This run uses the ASAP7 PDK with modified .lib files. The gates' delay, capacitance and power values were changed, so the results differ from those of the original ASAP7. The other PDK files (.lef, .gds, wire RC) are unchanged.

===== config.mk =====
export PLATFORM = asap7
export DESIGN_NAME = debounce_edge
export DESIGN_NICKNAME = d
export VERILOG_FILES = /design/src/rtl/debounce_edge.sv
export SDC_FILE = /design/constraint.sdc
export NUM_CORES = 1
export LEC_CHECK = 0
export ABC_AREA = 1
export BC_NLDM_LIB_FILES = /design/modified/asap7sc7p5t_AO_RVT_FF_nldm_211120.lib /design/modified/asap7sc7p5t_INVBUF_RVT_FF_nldm_220122.lib /design/modified/asap7sc7p5t_OA_RVT_FF_nldm_211120.lib /design/modified/asap7sc7p5t_SIMPLE_RVT_FF_nldm_211120.lib /design/modified/asap7sc7p5t_SEQ_RVT_FF_nldm_220123.lib
export BUFFER_PORTS_ARGS = -buffer_cell BUFx3_ASAP7_75t_R
export CORE_MARGIN = 1
export CORE_UTILIZATION = 45
export CORNER = BC
export CTS_CLUSTER_SIZE = 25
export DETAILED_ROUTE_END_ITERATION = 7
export HOLD_SLACK_MARGIN = 12.0
export PLACE_DENSITY = 0.72
export SLEW_MARGIN = 5
export SYNTH_ARGS = -nofsm -noshare
export SYNTH_HDL_FRONTEND = slang
export SYNTH_SLANG_ARGS = --single-unit
export TNS_END_PERCENT = 1

===== constraint.sdc =====
# times in ps, capacitances in fF
create_clock -name clk -period 280 [get_ports clk]
set_clock_uncertainty 5 [all_clocks]
set_input_delay 56 -clock clk [delete_from_list [all_inputs] [get_ports clk]]
set_output_delay 56 -clock clk [all_outputs]
set_load 1 [all_outputs]

===== src/rtl/debounce_edge.sv =====
`default_nettype none
// ============================================================================
//  Module      : debounce_edge
//  Description : Two-flop synchronizer and debounce filter. Produces a clean
//                level with registered rise/fall pulses and a rise counter.
//  Revision    : 1.0 - initial release
// ============================================================================
module debounce_edge #(
    parameter int STABLE_CYCLES = 4,
    parameter int CNT_W         = 8
) (
    input  logic             clk,
    input  logic             rst,
    input  logic             d,
    input  logic             en,
    output logic             q,
    output logic             rise,
    output logic             fall,
    output logic             busy,
    output logic [CNT_W-1:0] event_count
);

    localparam int                c_SC_W       = (STABLE_CYCLES > 1) ? $clog2(STABLE_CYCLES + 1) : 1;
    localparam logic [c_SC_W-1:0] c_STABLE_CNT = c_SC_W'(STABLE_CYCLES);
    localparam logic [c_SC_W-1:0] c_CNT_ONE    = c_SC_W'(1);

    localparam logic [0:0] c_ST_STABLE   = 1'b0;
    localparam logic [0:0] c_ST_SETTLING = 1'b1;

    logic              r_s1;
    logic              r_s2;
    logic [0:0]        r_state;
    logic [c_SC_W-1:0] r_cnt;
    logic              r_q;
    logic              r_rise;
    logic              r_fall;
    logic [CNT_W-1:0]  r_evt;

    logic [0:0]        w_state_nxt;
    logic [c_SC_W-1:0] w_cnt_nxt;
    logic [c_SC_W-1:0] w_cnt_inc;
    logic              w_toggle;
    logic              w_differs;

    assign w_cnt_inc = r_cnt + c_CNT_ONE;
    assign w_differs = (r_s2 != r_q);

    // State register; the synchronizer runs every cycle regardless of en.
    always_ff @(posedge clk) begin
        if (rst) begin
            r_s1    <= 1'b0;
            r_s2    <= 1'b0;
            r_state <= c_ST_STABLE;
            r_cnt   <= '0;
            r_q     <= 1'b0;
            r_rise  <= 1'b0;
            r_fall  <= 1'b0;
            r_evt   <= '0;
        end else begin
            r_s1    <= d;
            r_s2    <= r_s1;
            r_state <= w_state_nxt;
            r_cnt   <= w_cnt_nxt;
            r_q     <= r_q ^ w_toggle;
            r_rise  <= w_toggle & ~r_q;
            r_fall  <= w_toggle & r_q;
            if (w_toggle && !r_q) begin
                r_evt <= r_evt + 1'b1;
            end
        end
    end

    // Next-state logic; with en low everything holds.
    always_comb begin
        w_state_nxt = r_state;
        w_cnt_nxt   = r_cnt;
        w_toggle    = 1'b0;
        if (en) begin
            case (r_state)
                c_ST_STABLE: begin
                    if (w_differs) begin
                        if (STABLE_CYCLES == 1) begin
                            w_toggle = 1'b1;
                        end else begin
                            w_state_nxt = c_ST_SETTLING;
                            w_cnt_nxt   = c_CNT_ONE;
                        end
                    end
                end
                c_ST_SETTLING: begin
                    if (!w_differs) begin
                        w_state_nxt = c_ST_STABLE;
                        w_cnt_nxt   = '0;
                    end else if (w_cnt_inc == c_STABLE_CNT) begin
                        w_toggle    = 1'b1;
                        w_state_nxt = c_ST_STABLE;
                        w_cnt_nxt   = '0;
                    end else begin
                        w_cnt_nxt = w_cnt_inc;
                    end
                end
                default: begin
                    w_state_nxt = c_ST_STABLE;
                    w_cnt_nxt   = '0;
                end
            endcase
        end
    end

    // Outputs come straight from registers.
    always_comb begin
        q           = r_q;
        rise        = r_rise;
        fall        = r_fall;
        busy        = (r_state == c_ST_SETTLING);
        event_count = r_evt;
    end

endmodule
`default_nettype wire


===== asap7_excerpts/config.mk =====
# Some lines of asap7/config.mk
# A value set with ?= is a default, which the design's own settings replace.
export DONT_USE_CELLS          = *x1p*_ASAP7* *xp*_ASAP7*
export DONT_USE_CELLS          += SDF* ICG*
export IO_PLACER_H             ?= M4
export IO_PLACER_V             ?= M5
export PLACE_DENSITY ?= 0.60
export MIN_ROUTING_LAYER       ?= M2
export MIN_CLK_ROUTING_LAYER   ?= M4
export MAX_ROUTING_LAYER       ?= M7

===== asap7_excerpts/tech.lef =====
# Some lines of asap7/lef/asap7_tech_1x_201209.lef
LAYER M1
  TYPE ROUTING ;
  DIRECTION VERTICAL ;
  PITCH 0.036 ;
  WIDTH 0.018 ;
END M1
LAYER M2
  TYPE ROUTING ;
  DIRECTION HORIZONTAL ;
  WIDTH 0.018 ;
  PITCH 0.045 0.036 ;
END M2
LAYER M3
  TYPE ROUTING ;
  DIRECTION VERTICAL ;
  PITCH 0.036 ;
  WIDTH 0.018 ;
END M3
LAYER M4
  TYPE ROUTING ;
  DIRECTION HORIZONTAL ;
  PITCH 0.048 ;
  WIDTH 0.024 ;
END M4
LAYER M5
  TYPE ROUTING ;
  DIRECTION VERTICAL ;
  PITCH 0.048 ;
  WIDTH 0.024 ;
END M5
LAYER M6
  TYPE ROUTING ;
  DIRECTION HORIZONTAL ;
  PITCH 0.064 ;
  WIDTH 0.032 ;
END M6
LAYER M7
  TYPE ROUTING ;
  DIRECTION VERTICAL ;
  PITCH 0.064 ;
  WIDTH 0.032 ;
  TYPE ROUTING ;
  DIRECTION VERTICAL ;
END M7
# Some lines of asap7/lef/asap7sc7p5t_28_R_1x_220121a.lef
SITE asap7sc7p5t
  CLASS CORE ;
  SIZE 0.054 BY 0.270 ;
END asap7sc7p5t

===== asap7_excerpts/setRC.tcl =====
# Some lines of asap7/setRC.tcl
# Resistance in kohm and capacitance in fF, per um of wire. Final timing uses extracted values instead.
set_layer_rc -layer M2 -resistance 4.62311E-02 -capacitance 1.84542E-01
set_layer_rc -layer M3 -resistance 3.63251E-02 -capacitance 1.53955E-01
set_layer_rc -layer M4 -resistance 2.03083E-02 -capacitance 1.89434E-01
set_layer_rc -layer M5 -resistance 1.93005E-02 -capacitance 1.71593E-01
set_layer_rc -layer M6 -resistance 1.18619E-02 -capacitance 1.76146E-01
set_layer_rc -layer M7 -resistance 1.25311E-02 -capacitance 1.47030E-01
set_wire_rc -signal -resistance 3.23151E-02 -capacitance 1.73323E-01
set_wire_rc -clock -resistance 5.13971E-02 -capacitance 1.44549E-01

===== asap7_excerpts/modified/cells.lib =====
/* modified .lib: these are not the original PDK's values */
/* Excerpt of the modified library that the flow read. It holds, for a selection of cell families,
   the type with the most instances after synthesis of run 1. Some cells of the worst setup path
   after synthesis of run 1 are included. Delay tables are given for some arcs of that path, cut to
   the rows and columns near its slews and loads. The other tables are samples, cut to their first
   index points. All files have the units and conditions of the first. Other cells, attributes and
   tables are omitted. */
/* /design/modified/asap7sc7p5t_AO_RVT_FF_nldm_211120.lib (modified) */
library (asap7sc7p5t_AO_RVT_FF_nldm_211120) {
  delay_model : table_lookup;
  capacitive_load_unit (1,ff);
  leakage_power_unit : "1pW";
  time_unit : "1ps";
  voltage_unit : "1V";
  nom_voltage : 0.77;
  lu_table_template (delay_template_7x7_x1) {
    variable_1 : input_net_transition;
    variable_2 : total_output_net_capacitance;
  }
  power_lut_template (power_template_7x7_x1) {
    variable_1 : input_transition_time;
    variable_2 : total_output_net_capacitance;
  }
  cell (AOI21x1_ASAP7_75t_R) {
    area : 0.11664;
    leakage_power () {
      value : 161.585;
    }
    pin (Y) {
      direction : output;
      function : "(!A1 * !B) + (!A2 * !B)";
      timing () {
        related_pin : "A1";
        timing_sense : negative_unate;
        timing_type : combinational;
        cell_rise (delay_template_7x7_x1) {
          index_1 ("5, 10, 20");
          index_2 ("1.44, 2.88, 5.76");
          values ( \
            "7.183, 10.2129, 16.1245", \
            "8.05512, 11.1164, 17.0623", \
            "9.51144, 12.903, 18.9157" \
          );
        }
      }
      internal_power () {
        related_pin : "B";
        when : "(!A1 * !A2)";
        rise_power (power_template_7x7_x1) {
          index_1 ("5, 10, 20");
          index_2 ("0.36, 0.72");
          values ( \
            "0.298816, 0.303215", \
            "0.293787, 0.296228", \
            "0.297693, 0.298566" \
          );
        }
      }
    }
    pin (A1) {
      direction : input;
      capacitance : 1.25219;
    }
    pin (A2) {
      direction : input;
      capacitance : 1.10067;
    }
    pin (B) {
      direction : input;
      capacitance : 1.25404;
    }
  }
}
/* /design/modified/asap7sc7p5t_INVBUF_RVT_FF_nldm_220122.lib (modified) */
library (asap7sc7p5t_INVBUF_RVT_FF_nldm_211120) {
  lu_table_template (delay_template_7x7_x1) {
    variable_1 : input_net_transition;
    variable_2 : total_output_net_capacitance;
  }
  cell (BUFx12f_ASAP7_75t_R) {
    area : 0.26244;
    pin (Y) {
      direction : output;
      function : "A";
      timing () {
        related_pin : "A";
        timing_sense : positive_unate;
        timing_type : combinational;
        cell_rise (delay_template_7x7_x1) {
          index_1 ("5, 10, 20");
          index_2 ("5.76, 11.52");
          values ( \
            "13.6526, 15.8095", \
            "15.4165, 17.5687", \
            "18.3028, 20.4798" \
          );
        }
      }
    }
    pin (A) {
      direction : input;
      capacitance : 1.97733;
    }
  }
  cell (BUFx2_ASAP7_75t_R) {
    area : 0.0729;
    leakage_power () {
      value : 110.463;
    }
    pin (Y) {
      direction : output;
      function : "A";
    }
    pin (A) {
      direction : input;
      capacitance : 0.438552;
    }
  }
  cell (INVx1_ASAP7_75t_R) {
    area : 0.04374;
    leakage_power () {
      value : 56.426;
    }
    pin (Y) {
      direction : output;
      function : "!A";
    }
    pin (A) {
      direction : input;
      capacitance : 0.765762;
    }
  }
  cell (INVx3_ASAP7_75t_R) {
    area : 0.0729;
    pin (Y) {
      direction : output;
      function : "!A";
      timing () {
        related_pin : "A";
        timing_sense : negative_unate;
        timing_type : combinational;
        cell_fall (delay_template_7x7_x1) {
          index_1 ("10, 20, 40");
          index_2 ("2.88, 5.76");
          values ( \
            "9.12771, 12.6885", \
            "11.6142, 16.3129", \
            "14.631, 20.9565" \
          );
        }
      }
    }
    pin (A) {
      direction : input;
      capacitance : 2.19458;
    }
  }
}
/* /design/modified/asap7sc7p5t_OA_RVT_FF_nldm_211120.lib (modified) */
library (asap7sc7p5t_OA_RVT_FF_nldm_211120) {
  lu_table_template (delay_template_7x7_x1) {
    variable_1 : input_net_transition;
    variable_2 : total_output_net_capacitance;
  }
  cell (OAI21x1_ASAP7_75t_R) {
    area : 0.11664;
    leakage_power () {
      value : 140.109;
    }
    pin (Y) {
      direction : output;
      function : "(!A1 * !A2) + (!B)";
      timing () {
        related_pin : "A1";
        timing_sense : negative_unate;
        timing_type : combinational;
        cell_rise (delay_template_7x7_x1) {
          index_1 ("5, 10, 20");
          index_2 ("0.72, 1.44");
          values ( \
            "9.14892, 11.448", \
            "10.9554, 13.2185", \
            "13.9703, 16.7694" \
          );
        }
      }
    }
    pin (A1) {
      direction : input;
      capacitance : 1.06572;
    }
    pin (A2) {
      direction : input;
      capacitance : 0.927871;
    }
    pin (B) {
      direction : input;
      capacitance : 1.18585;
    }
  }
}
/* /design/modified/asap7sc7p5t_SIMPLE_RVT_FF_nldm_211120.lib (modified) */
library (asap7sc7p5t_SIMPLE_RVT_FF_nldm_250407) {
  lu_table_template (delay_template_7x7) {
    variable_1 : input_net_transition;
    variable_2 : total_output_net_capacitance;
  }
  power_lut_template (power_template_7x7) {
    variable_1 : input_transition_time;
    variable_2 : total_output_net_capacitance;
  }
  cell (AND2x4_ASAP7_75t_R) {
    area : 0.1458;
    pin (Y) {
      direction : output;
      function : "(A * B)";
      timing () {
        related_pin : "B";
        timing_sense : positive_unate;
        timing_type : combinational;
        cell_rise (delay_template_7x7) {
          index_1 ("5, 10");
          index_2 ("2.88, 5.76");
          values ( \
            "11.2394, 13.2362", \
            "12.405, 14.3987" \
          );
        }
      }
    }
    pin (A) {
      direction : input;
      capacitance : 1.22984;
    }
    pin (B) {
      direction : input;
      capacitance : 1.18516;
    }
  }
  cell (AND3x1_ASAP7_75t_R) {
    area : 0.08748;
    cell_leakage_power : 100.592;
    leakage_power () {
      value : 100.592;
    }
    pin (Y) {
      direction : output;
      function : "(A * B * C)";
      internal_power () {
        related_pin : "C";
        rise_power (power_template_7x7) {
          index_1 ("5, 10");
          index_2 ("0.72, 1.44, 2.88");
          values ( \
            "0.369367, 0.379398, 0.391503", \
            "0.358476, 0.368399, 0.380541" \
          );
        }
      }
    }
    pin (A) {
      direction : input;
      capacitance : 0.712121;
    }
    pin (B) {
      direction : input;
      capacitance : 0.667567;
    }
    pin (C) {
      direction : input;
      capacitance : 0.703505;
    }
  }
  cell (NAND2x2_ASAP7_75t_R) {
    area : 0.1458;
    cell_leakage_power : 314.001;
    leakage_power () {
      value : 314.001;
    }
    pin (Y) {
      direction : output;
      function : "(!A) + (!B)";
      timing () {
        related_pin : "A";
        timing_sense : negative_unate;
        timing_type : combinational;
        cell_rise (delay_template_7x7) {
          index_1 ("5, 10");
          index_2 ("1.44, 2.88");
          values ( \
            "11.4763, 14.4826", \
            "13.9294, 16.954" \
          );
        }
      }
    }
    pin (A) {
      direction : input;
      capacitance : 2.20404;
    }
    pin (B) {
      direction : input;
      capacitance : 2.33285;
    }
  }
  cell (NOR2x1_ASAP7_75t_R) {
    area : 0.08748;
    cell_leakage_power : 61.011;
    leakage_power () {
      value : 61.011;
    }
    pin (Y) {
      direction : output;
      function : "(!A * !B)";
      timing () {
        related_pin : "A";
        timing_sense : negative_unate;
        timing_type : combinational;
        cell_rise (delay_template_7x7) {
          index_1 ("5, 10, 20");
          index_2 ("0.72, 1.44");
          values ( \
            "7.89409, 10.0919", \
            "9.31204, 11.58", \
            "11.1388, 13.8429" \
          );
        }
      }
    }
    pin (A) {
      direction : input;
      capacitance : 1.18749;
    }
    pin (B) {
      direction : input;
      capacitance : 1.20357;
    }
  }
  cell (OR2x2_ASAP7_75t_R) {
    area : 0.08748;
    cell_leakage_power : 116.411;
    leakage_power () {
      value : 116.411;
    }
    pin (Y) {
      direction : output;
      function : "(A) + (B)";
      timing () {
        related_pin : "B";
        timing_sense : positive_unate;
        timing_type : combinational;
        cell_fall (delay_template_7x7) {
          index_1 ("10, 20");
          index_2 ("1.44, 2.88");
          values ( \
            "15.767, 17.9489", \
            "18.463, 20.6327" \
          );
        }
      }
    }
    pin (A) {
      direction : input;
      capacitance : 0.660237;
    }
    pin (B) {
      direction : input;
      capacitance : 0.657848;
    }
  }
}
/* /design/modified/asap7sc7p5t_SEQ_RVT_FF_nldm_220123.lib (modified) */
library (asap7sc7p5t_SEQ_RVT_FF_nldm_220123) {
  lu_table_template (delay_template_7x7) {
    variable_1 : input_net_transition;
    variable_2 : total_output_net_capacitance;
  }
  power_lut_template (passive_power_template_7x1) {
    variable_1 : input_transition_time;
  }
  cell (DFFHQNx1_ASAP7_75t_R) {
    area : 0.2916;
    leakage_power () {
      value : 238.103;
    }
    pin (QN) {
      direction : output;
      function : "IQN";
      timing () {
        related_pin : "CLK";
        timing_sense : non_unate;
        timing_type : rising_edge;
        cell_rise (delay_template_7x7) {
          index_1 ("5, 10, 20");
          index_2 ("1.44, 2.88");
          values ( \
            "50.8081, 58.2701", \
            "52.9084, 60.3789", \
            "56.4783, 63.9389" \
          );
        }
      }
    }
    pin (CLK) {
      direction : input;
      capacitance : 0.443708;
      internal_power () {
        when : "(!D * !QN)";
        fall_power (passive_power_template_7x1) {
          index_1 ("5, 10");
          values ( \
            "0.948919, 0.94126" \
          );
        }
      }
    }
    pin (D) {
      direction : input;
      capacitance : 0.528147;
    }
    ff (IQN,IQNN) {
      clocked_on : "CLK";
      next_state : "!D";
    }
  }
}

Results with the modified .lib:
======== Use of the excerpt's cells after synthesis of run 1 ========
instances and area
  cell              number  area of all instances (um2)
  DFFHQNx1          17      4.957
  INVx1             17      0.744
  AND3x1            10      0.875
  AOI21x1           9       1.050
  NOR2x1            7       0.612
  AND2x4            3       0.437
  OAI21x1           2       0.233
  BUFx2             2       0.146
  BUFx12f           1       0.262
  NAND2x2           1       0.146
  OR2x2             1       0.087
  INVx3             1       0.073
  other types (12)  28      3.047
  all cells         99      12.670

======== Worst setup path after synthesis of run 1, arc by arc ========
Ideal clock, no wire load.
launch
  path kind ............................... register to register
  clock arrival at the launching flip-flop .. 0.0 ps
arcs
  cell      timing arc  edges         slew at the input (ps)  load capacitance (fF)  arc delay (ps)  arrival at the output (ps)
  DFFHQNx1  CLK -> QN   rise -> rise  0.0                     2.19                   52.6            52.6
  INVx3     A -> Y      rise -> fall  29.9                    2.99                   13.3            65.9
  OR2x2     B -> Y      fall -> fall  16.3                    1.88                   18.1            84.1
  AOI21x1   A1 -> Y     fall -> rise  8.2                     4.80                   14.7            98.8
  AND2x4    A -> Y      rise -> rise  27.4                    5.69                   16.2            115.0
  BUFx12f   A -> Y      rise -> rise  10.2                    9.11                   16.7            131.7
  AO21x1    A1 -> Y     rise -> rise  10.5                    1.18                   11.8            143.5
  AND2x4    B -> Y      rise -> rise  8.4                     0.53                   10.4            153.9
at the end point
  arrival ................................. 153.9 ps
  data required time ...................... 254.8 ps
  slack ................................... 100.9 ps

Results with the modified .lib:
==> impl_metrics.json, run 1 <==
{
  "syn_avg_cell_area_um2": 0.1280,
  "endpoint_kind": "primary output",
  "grt_max_degree": 15,
  "tightestPinTransition_ps": 85.65,
  "slowest_delay_ps": 86,
  "synth_area_leaders": "DFFHQNx1, AOI21x1, AND3x1",
  "multi_input_area_um2": 6.226,
  "switchingPower_uw": 31.32,
  "path_clk_slew_ps": 23,
  "hp-class": "input port to register",
  "relSlewSlack_pct": 73.23,
  "synth_cell_types": 24,
  "dpl_cell_area_um2": 14.54,
  "dp_hpwl_um": 150.1,
  "initial_core_util_pct": 47.15,
  "ctsHoldBuffers": 0,
  "cts_buffer_depth": 2,
  "vias": 802,
  "cp-start-kind": "register",
  "crit_chain": "INVx1 -> BUFx3",
  "die_y_um": 7.306,
  "synth_top_area_share_pct": 39.13,
  "postRouteAntennaNets": 0,
  "mappedNetlistArea_um2": 12.67,
  "wl_m3_um": 88,
  "core_area_um2": 26.87,
  "boundaryPins": 16,
  "worst_path_dominant_cell_family": "flip-flops",
  "cp_data_arrival_time_ps": 174,
  "grt_overflow_total": 0,
  "fin_hold_ws_ps": 16.41,
  "cts_inserted_buffers": 3,
  "n_antenna_cell": 0,
  "portBuffers": 15,
  "setup_tns_ps": 0,
  "die_area_um2": 53.38,
  "gp_congestion": 0.4763,
  "period_share_pct": 83.85,
  "maxCapViolCount": 0,
  "clk_latency_ps": 36,
  "rows": 19,
  "total_power_uw": 175.9,
  "areaGrowthSynthToFinish_pct": 17.26,
  "worst_ir_drop_vdd_v": 0.005293,
  "die_w_um": 7.306,
  "swShare_pct": 17.81,
  "cts_root_buf": "BUFx2",
  "finalNonFillerCells": 152,
  "groute.usage.overall_pct": 4.851,
  "wl_um": 181,
  "synth-async-reset-ratio_pct": 0,
  "rsz0062_at_grt": "no",
  "pwr-share-clk_pct": 26.5,
  "synth_common_cells": "DFFHQNx1, INVx1, AND3x1",
  "avgViaCountPerCell": 5.276,
  "fmax_mhz": 4259,
  "hold_violations": 0,
  "nFillCells": 160,
  "p_per_area_nw_per_um2": 11840,
  "ff_latch_area_um2": 4.957,
  "synth_flop_cell": "DFFHQNx1",
  "grt_pass1_vias": 834,
  "clock_sinks": 17,
  "wl_m4_um": 13,
  "synth.largest_area_cell": "DFFHQNx1",
  "p_leak_nw": 14.65,
  "synth_fp_nets": 103,
  "p_comb_share_pct": 5.5,
  "dp_cells": 148,
  "grt_pass1_wl_um": 327,
  "fin_nets": 119,
  "wl_per_cell_um": 1.191,
  "cts_tree": "built",
  "wl_m2_um": 69,
  "initialDrtViolationCount": 10,
  "critPathBufInv": 2,
  "cts_setup_buffers": 0,
  "slew_viol_final": 0,
  "yosysWarnings": 1,
  "seqPwrFrac_pct": 68.0,
  "cts_resized": 0,
  "final_cell_area_um2": 14.86,
  "p_int_uw": 144.5,
  "crit_fanout": 9,
  "post-route-min-period_ps": 234.8,
  "synth.yosys.seq_area_share_pct": 39.13,
  "drc": 0,
  "cpMaxStageDelayCell": "DFFHQNx1",
  "synth-seq-cells": 17,
  "status": "completed",
  "criticalPathCategory": "register to primary output",
  "drive_above_1_share_pct": 36.84,
  "htreeDepth": 1,
  "setup_viol": 0,
  "worstPathRequired_ps": 219,
  "netlist_instances": 99,
  "drtPass1Iterations": 2
}
==> power by group through the flow <==
stage | combinational (mW) | sequential [mW] | clock, mW
after floorplan | 0.00808 | 0.124 | 0
after global placement | 0.00966 | 0.124 | 0
after detailed placement | 0.00974 | 0.124 | 0
after CTS | 0.00978 | 0.120 | 0.0472
after global routing | 0.0102 | 0.120 | 0.0497
final | 0.00966 | 0.120 | 0.0466
==> final cells by class <==
cell class / count / share of cell area, %
clock buffers: 4 / 2.159
inverters: 20 / 6.281
multi-input cells: 58 / 41.90
flip-flops and latches: 17 / 33.37
well taps: 38 / 7.458
repair buffers: 15 / 8.832
==> final timing paths <==
kind | from | end | slack, ps | cells past startpoint
max reg2reg | q | event_count[4] | 79 | 5
min | d | r_s1 | 16 | 2
min reg2reg | r_s1 | r_s2 | 42 | 1
max | q | q | 45 | 2
==> stage by stage <==
stage / util (%) / setup slack (ps)
2_1_floorplan: - / 100.9
6_report: 55.29 / 45.21
3_3_place_gp: 54.10 / 80.49
3_5_place_dp: 54.10 / 76.93
5_1_grt: 55.29 / 39.45
4_1_cts: 55.29 / 45.06
==> layout by cell type, fill, tap and decap left out <==
cell / n
INVx1: 17
DFFHQNx1: 17
BUFx3: 15
AND3x1: 10
AOI21x1: 9
AND2x2: 9
NOR2x1: 7
AO21x1: 6
AND2x4: 3
BUFx2: 3
INVx2: 2
AO31x2: 2
NOR2x2: 2
OAI21x1: 2
INVx3: 1
OR2x2: 1
NAND2x2: 1
AND4x1: 1
NAND2x1: 1
OA211x2: 1
AOI211x1: 1
AO22x1: 1
AO21x2: 1
BUFx4: 1
==> per-layer routing <==
metal	part of all wire, %	global-route usage (%)	vias up
M1	-	-	342
M2	38	8.886	418
M3	49	10.30	29
M4	7.2	2.031	13
M5	5.0	2.492	0
M6	0	0	0
M7	0	0	-
==> cells by family after synthesis <==
| family | count (synthesis) | synth area share (%) |
|---|---|---|
| AND/OR/NAND/NOR | 35 | 27.04 |
| flip-flops | 17 | 39.13 |
| AO/OA/AOI/OAI | 23 | 22.09 |
| buffers and inverters | 24 | 11.74 |
==> sequential cells by signal, summed over array words and instances (netlist names) <==
name	flops
event_count	8
q	1
r_s1	1
busy	1
r_s2	1
rise	1
fall	1
r_cnt	3
==> worst reg2reg max path, stage by stage (launching register included) <==
cell,delay (ps)
DFFHQNx1,86
NAND2x2,36
AOI21x1,17
AND2x4,21
AO21x1,20
NOR2x1,9
Note: power is estimated with default switching activity, not from simulation.
==> inputs of run 2 (changes only) <==
--- a/config.mk
+++ b/config.mk
@@ -14,7 +14,7 @@
 export CTS_CLUSTER_SIZE = 25
 export DETAILED_ROUTE_END_ITERATION = 7
 export HOLD_SLACK_MARGIN = 12.0
-export PLACE_DENSITY = 0.72
+export PLACE_DENSITY = 0.75
 export SLEW_MARGIN = 5
 export SYNTH_ARGS = -nofsm -noshare
 export SYNTH_HDL_FRONTEND = slang
==> constraint.sdc (replaced) <==
# times in ps, capacitances in fF
create_clock -name clk -period 200 [get_ports clk]
set_clock_uncertainty 5 [all_clocks]
set_input_delay 40 -clock clk [delete_from_list [all_inputs] [get_ports clk]]
set_output_delay 40 -clock clk [all_outputs]
set_load 1 [all_outputs]
Results with the modified .lib:
==> run 2 against run 1 <==
Wire length up 6.6%; flip-flop and latch count stayed put; die area unchanged; count of clock-buffer cells in the layout unchanged; largest power group unchanged; cell area up 2.2%; first-iteration DRC count did not move; global-route usage up 0.47 points; register-to-register slack got worse by 48 ps; core utilization up 1.2 points; via count grew 0.12%; sequential share of layout area down 0.71 points; total power increased by 41%.
==> impl_metrics.json, run 2 (synthesis gave the netlist of run 1 again) <==
{
  "dp_hpwl_um": 153.8,
  "maxCapViolCount": 0,
  "endpoint_kind": "primary output",
  "p_int_uw": 203.0,
  "areaGrowthSynthToFinish_pct": 19.79,
  "clock_sinks": 17,
  "initialDrtViolationCount": 10,
  "drive_above_1_share_pct": 38.98,
  "p_comb_share_pct": 5.8,
  "boundaryPins": 16,
  "cp-start-kind": "register",
  "slew_viol_final": 0,
  "grt_max_degree": 15,
  "fmax_mhz": 5174,
  "fin_hold_ws_ps": 14.89,
  "cts_inserted_buffers": 3,
  "setup_viol": 0,
  "die_y_um": 7.306,
  "final_cell_mix": "INVx1, DFFHQNx1, BUFx3",
  "cts_tree": "built",
  "slowest_delay_ps": 66,
  "die_area_um2": 53.38,
  "tightestPinTransition_ps": 47.72,
  "wl_m3_um": 97,
  "switchingPower_uw": 44.91,
  "seqPwrFrac_pct": 67.5,
  "post-route-min-period_ps": 193.3,
  "drtPass1Iterations": 2,
  "cts_buffer_depth": 2,
  "gp_congestion": 0.4734,
  "cpMaxStageDelayCell": "DFFHQNx1",
  "fin_nets": 123,
  "worst_path_dominant_cell_family": "flip-flops",
  "drc": 0,
  "finalNonFillerCells": 156,
  "hp-class": "input port to register",
  "core_area_um2": 26.87,
  "cts_root_buf": "BUFx2",
  "period_share_pct": 96.63,
  "worstPathRequired_ps": 155,
  "p_per_area_nw_per_um2": 16330,
  "grt_overflow_total": 0,
  "pwr-share-clk_pct": 26.6,
  "multi_input_area_um2": 6.226,
  "grt_pass1_vias": 914,
  "groute.usage.overall_pct": 5.316,
  "initial_core_util_pct": 47.15,
  "p_leak_nw": 15.16,
  "avgViaCountPerCell": 5.147,
  "dp_cells": 149,
  "n_antenna_cell": 0,
  "postRouteAntennaNets": 0,
  "criticalPathCategory": "register to primary output",
  "hold_violations": 0,
  "critPathBufInv": 2,
  "relSlewSlack_pct": 85.09,
  "total_power_uw": 247.9,
  "grt_pass1_wl_um": 354,
  "cp_data_arrival_time_ps": 148,
  "portBuffers": 15,
  "wl_m4_um": 12,
  "rows": 19,
  "wl_um": 193,
  "crit_chain": "INVx1 -> BUFx3",
  "rsz0062_at_grt": "no",
  "worst_ir_drop_vdd_v": 0.006183,
  "die_w_um": 7.306,
  "crit_fanout": 3,
  "wl_per_cell_um": 1.237,
  "path_clk_slew_ps": 23,
  "setup_tns_ps": 0,
  "wl_m2_um": 73,
  "nFillCells": 152,
  "largest_register_ffs": 8,
  "status": "completed",
  "htreeDepth": 1,
  "clk_latency_ps": 36,
  "swShare_pct": 18.12,
  "vias": 803,
  "ff_latch_area_um2": 4.957,
  "cts_resized": 0
}
[run 2: cell types whose count changed in the layout (fill, tap and decap cells not counted)]
cell	before	now
BUFx2	3	5
BUFx3	15	17
[run 2: per-stage QoR]
| stage | setup WS, ps | cell area (um2) | util, % |
|---|---|---|---|
| 2_1_floorplan | 20.90 | 12.67 | - |
| 3_3_place_gp | 27.13 | 14.62 | 54.42 |
| 3_5_place_dp | 26.26 | 14.62 | 54.42 |
| 4_1_cts | 6.319 | 15.18 | 56.48 |
| 5_1_grt | 0.7821 | 15.18 | 56.48 |
| 6_report | 6.733 | 15.18 | 56.48 |
[run 2: layer usage]
layer	vias to the layer above	GRT usage (%)	part of all wire, %
M7	-	0	0
M6	0	0	0
M5	0	2.658	5.2
M4	12	2.275	6.2
M3	21	11.41	50
M2	420	9.614	38
M1	350	-	-
[run 2: power by group through the flow]
stage / registers (mW) / logic (mW) / clock network, mW
after global placement: 0.174 / 0.0136 / 0
after global routing: 0.168 / 0.0151 / 0.0706
after detailed placement: 0.174 / 0.0138 / 0
final: 0.167 / 0.0145 / 0.0660
after CTS: 0.167 / 0.0146 / 0.0658
after floorplan: 0.174 / 0.0113 / 0
[run 2: worst min-delay path: stages]
cell and delay (ps):
BUFx2 12, BUFx3 13, AND2x2 10
[run 2: final timing paths]
path	slack, ps	end	cells past startpoint	startpoint
setup / recovery	7	event_count[0]	2	event_count[0]
hold / removal	15	r_s1	3	d
setup reg to reg	31	event_count[3]	6	r_s2
hold reg to reg	42	r_s2	1	r_s1
[run 2: cell type report]
cell class,instances,area share [%]
Sequential cell,17,32.66
Clock buffer,4,2.113
Timing Repair Buffer,19,10.76
Multi-Input combinational cell,58,41.02
Tap cell,38,7.301
Inverter,20,6.148
[run 2: timing repair]
action,4_1_cts,5_1_grt
endpoints found under the setup margin,1,0
endpoints found under the hold margin,2,0
hold buffers,2,0
setup buffers,1,0
==> inputs of run 3 (changes only) <==
--- a/config.mk
+++ b/config.mk
@@ -7,14 +7,15 @@
 export LEC_CHECK = 0
 export ABC_AREA = 1
 export BC_NLDM_LIB_FILES = /design/modified/asap7sc7p5t_AO_RVT_FF_nldm_211120.lib /design/modified/asap7sc7p5t_INVBUF_RVT_FF_nldm_220122.lib /design/modified/asap7sc7p5t_OA_RVT_FF_nldm_211120.lib /design/modified/asap7sc7p5t_SIMPLE_RVT_FF_nldm_211120.lib /design/modified/asap7sc7p5t_SEQ_RVT_FF_nldm_220123.lib
-export BUFFER_PORTS_ARGS = -buffer_cell BUFx3_ASAP7_75t_R
 export CORE_MARGIN = 1
 export CORE_UTILIZATION = 45
 export CORNER = BC
 export CTS_CLUSTER_SIZE = 25
 export DETAILED_ROUTE_END_ITERATION = 7
+export DONT_BUFFER_PORTS = 1
 export HOLD_SLACK_MARGIN = 12.0
-export PLACE_DENSITY = 0.75
+export PLACE_DENSITY = 0.69
+export SETUP_SLACK_MARGIN = 50.0
 export SLEW_MARGIN = 5
 export SYNTH_ARGS = -nofsm -noshare
 export SYNTH_HDL_FRONTEND = slang
Results with the modified .lib:
==> run 3 against run 2 <==
Die area is the same; register-to-register slack barely moved; combinational power up 4%; via count down 0.12%; critical path depth is 4 higher; cell area decreased by 2.2%; flip-flop and latch count unchanged; total power about the same.
==> impl_metrics.json, run 3 (synthesis gave the netlist of run 1 again) <==
{
  "cp-start-kind": "register",
  "tightestPinTransition_ps": 52.31,
  "n_antenna_cell": 0,
  "post-route-min-period_ps": 169.8,
  "initialDrtViolationCount": 23,
  "largest_register_ffs": 8,
  "cp_data_arrival_time_ps": 195,
  "period_share_pct": 84.88,
  "worst_ir_drop_vdd_v": 0.006624,
  "core_area_um2": 26.87,
  "areaGrowthSynthToFinish_pct": 17.15,
  "grt_overflow_total": 0,
  "fin_hold_ws_ps": 15.08,
  "cts_buffer_depth": 2,
  "initial_core_util_pct": 47.15,
  "slew_viol_final": 0,
  "wl_um": 201,
  "dpl_cell_area_um2": 13.31,
  "finalNonFillerCells": 150,
  "hold_violations": 0,
  "status": "completed",
  "gp_congestion": 0.4853,
  "hp-class": "input port to register",
  "crit_chain": "BUFx3 -> OR2x2 -> AOI21x1 -> AND3x2 -> AND2x2 -> AO21x2",
  "die_y_um": 7.306,
  "rrSetupSlack_ps": 30,
  "fin_nets": 117,
  "path_clk_slew_ps": 22,
  "maxCapViolCount": 0,
  "dp_hpwl_um": 153.7,
  "cts_root_buf": "BUFx2",
  "p_per_area_nw_per_um2": 16690,
  "grt_pass1_vias": 834,
  "portBuffers": 0,
  "setup_viol": 0,
  "final_cell_area_um2": 14.84,
  "cts_inserted_buffers": 3,
  "cts_tree": "built",
  "final_cell_mix": "DFFHQNx1, INVx1, AOI21x1, AND2x2, BUFx2",
  "grt_max_degree": 12,
  "avgViaCountPerCell": 5.347,
  "dp_cells": 134,
  "wl_per_cell_um": 1.340,
  "drtPass1Iterations": 2,
  "setup_tns_ps": 0,
  "groute.usage.overall_pct": 5.371,
  "crit_fanout": 5,
  "rsz0062_at_grt": "yes",
  "die_area_um2": 53.38,
  "ff2ff_path_depth": 6,
  "clk_latency_ps": 36,
  "worstPathRequired_ps": 225,
  "slowest_delay_ps": 57,
  "nFillCells": 155,
  "worstReg2RegStart": "q",
  "endpoint_kind": "register",
  "fmax_mhz": 5891,
  "clock_sinks": 17,
  "drive_above_1_share_pct": 40.18,
  "setup.worst_path.start": "q",
  "vias": 802,
  "rr_endpoint": "q",
  "criticalPathCategory": "register to register",
  "p_leak_nw": 14.98,
  "finalCoreUtilization_pct": 55.24,
  "rows": 19,
  "cpMaxStageDelayCell": "DFFHQNx1",
  "final_common_cell": "DFFHQNx1",
  "die_w_um": 7.306,
  "htreeDepth": 1,
  "grt_pass1_wl_um": 351,
  "postRouteAntennaNets": 0,
  "drc": 0,
  "cp-endpoint": "q",
  "boundaryPins": 16,
  "relSlewSlack_pct": 83.65
}
run 3: critical path, delay by kind of cell (launching register included):
kind / cells / cell delay [ps]
buf+inv: 1 / 23
simple gates: 3 / 52
flops: 1 / 57
compound gates: 2 / 25
run 3: what timing repair did:
action | 4_1_cts | 5_1_grt
pin swaps | 4 | 0
endpoints found under the setup margin | 24 | 27
setup buffers | 5 | 0
endpoints found under the hold margin | 15 | 0
gates cloned | 1 | 0
hold buffers | 6 | 0
resized for setup | 6 | 1
run 3: worst min-delay path by stage:
stage               start              to  cells after the start
floorplan               d            r_s1                      1
CTS                     d            r_s1                      3
global placement      rst  event_count[5]                      1
global route            d            r_s1                      3
finish                rst  event_count[5]                      2
detailed placement    rst  event_count[5]                      1
run 3: stage by stage:
stage | setup WS (ps) | total power [mW]
3_3_place_gp | 27.37 | 0.1840
3_5_place_dp | 25.47 | 0.1842
4_1_cts | 32.00 | 0.2479
6_report | 30.24 | 0.2477
2_1_floorplan | 20.91 | 0.1855
5_1_grt | 26.33 | 0.2529
run 3: area by class of cell:
type	count	area, um2	area share [%]
Clock buffer	4	0.3208	2.161
Tap cell	38	1.108	7.466
Inverter	20	0.9769	6.582
Timing Repair Buffer	12	1.079	7.269
Multi-Input combinational cell	59	6.401	43.12
Sequential cell	17	4.957	33.40
run 3: per-layer routing:
| layer | vias to the layer above | share of wire (%) | routed length, um | GRT usage, % |
|---|---|---|---|---|
| M1 | 339 | - | - | - |
| M2 | 419 | 34 | 68 | 9.673 |
| M3 | 30 | 51 | 103 | 11.71 |
| M4 | 14 | 8.5 | 17 | 2.518 |
| M5 | 0 | 5.5 | 11 | 2.243 |
| M6 | 0 | 0 | 0 | 0 |
| M7 | - | 0 | 0 | 0 |
run 3: power by group:
| part | internal, mW | switching [mW] | total (mW) |
|---|---|---|---|
| Clock | 0.0298 | 0.0354 | 0.0652 |
| Sequential | 0.167 | 0.000690 | 0.167 |
| Combinational | 0.00673 | 0.00834 | 0.0151 |
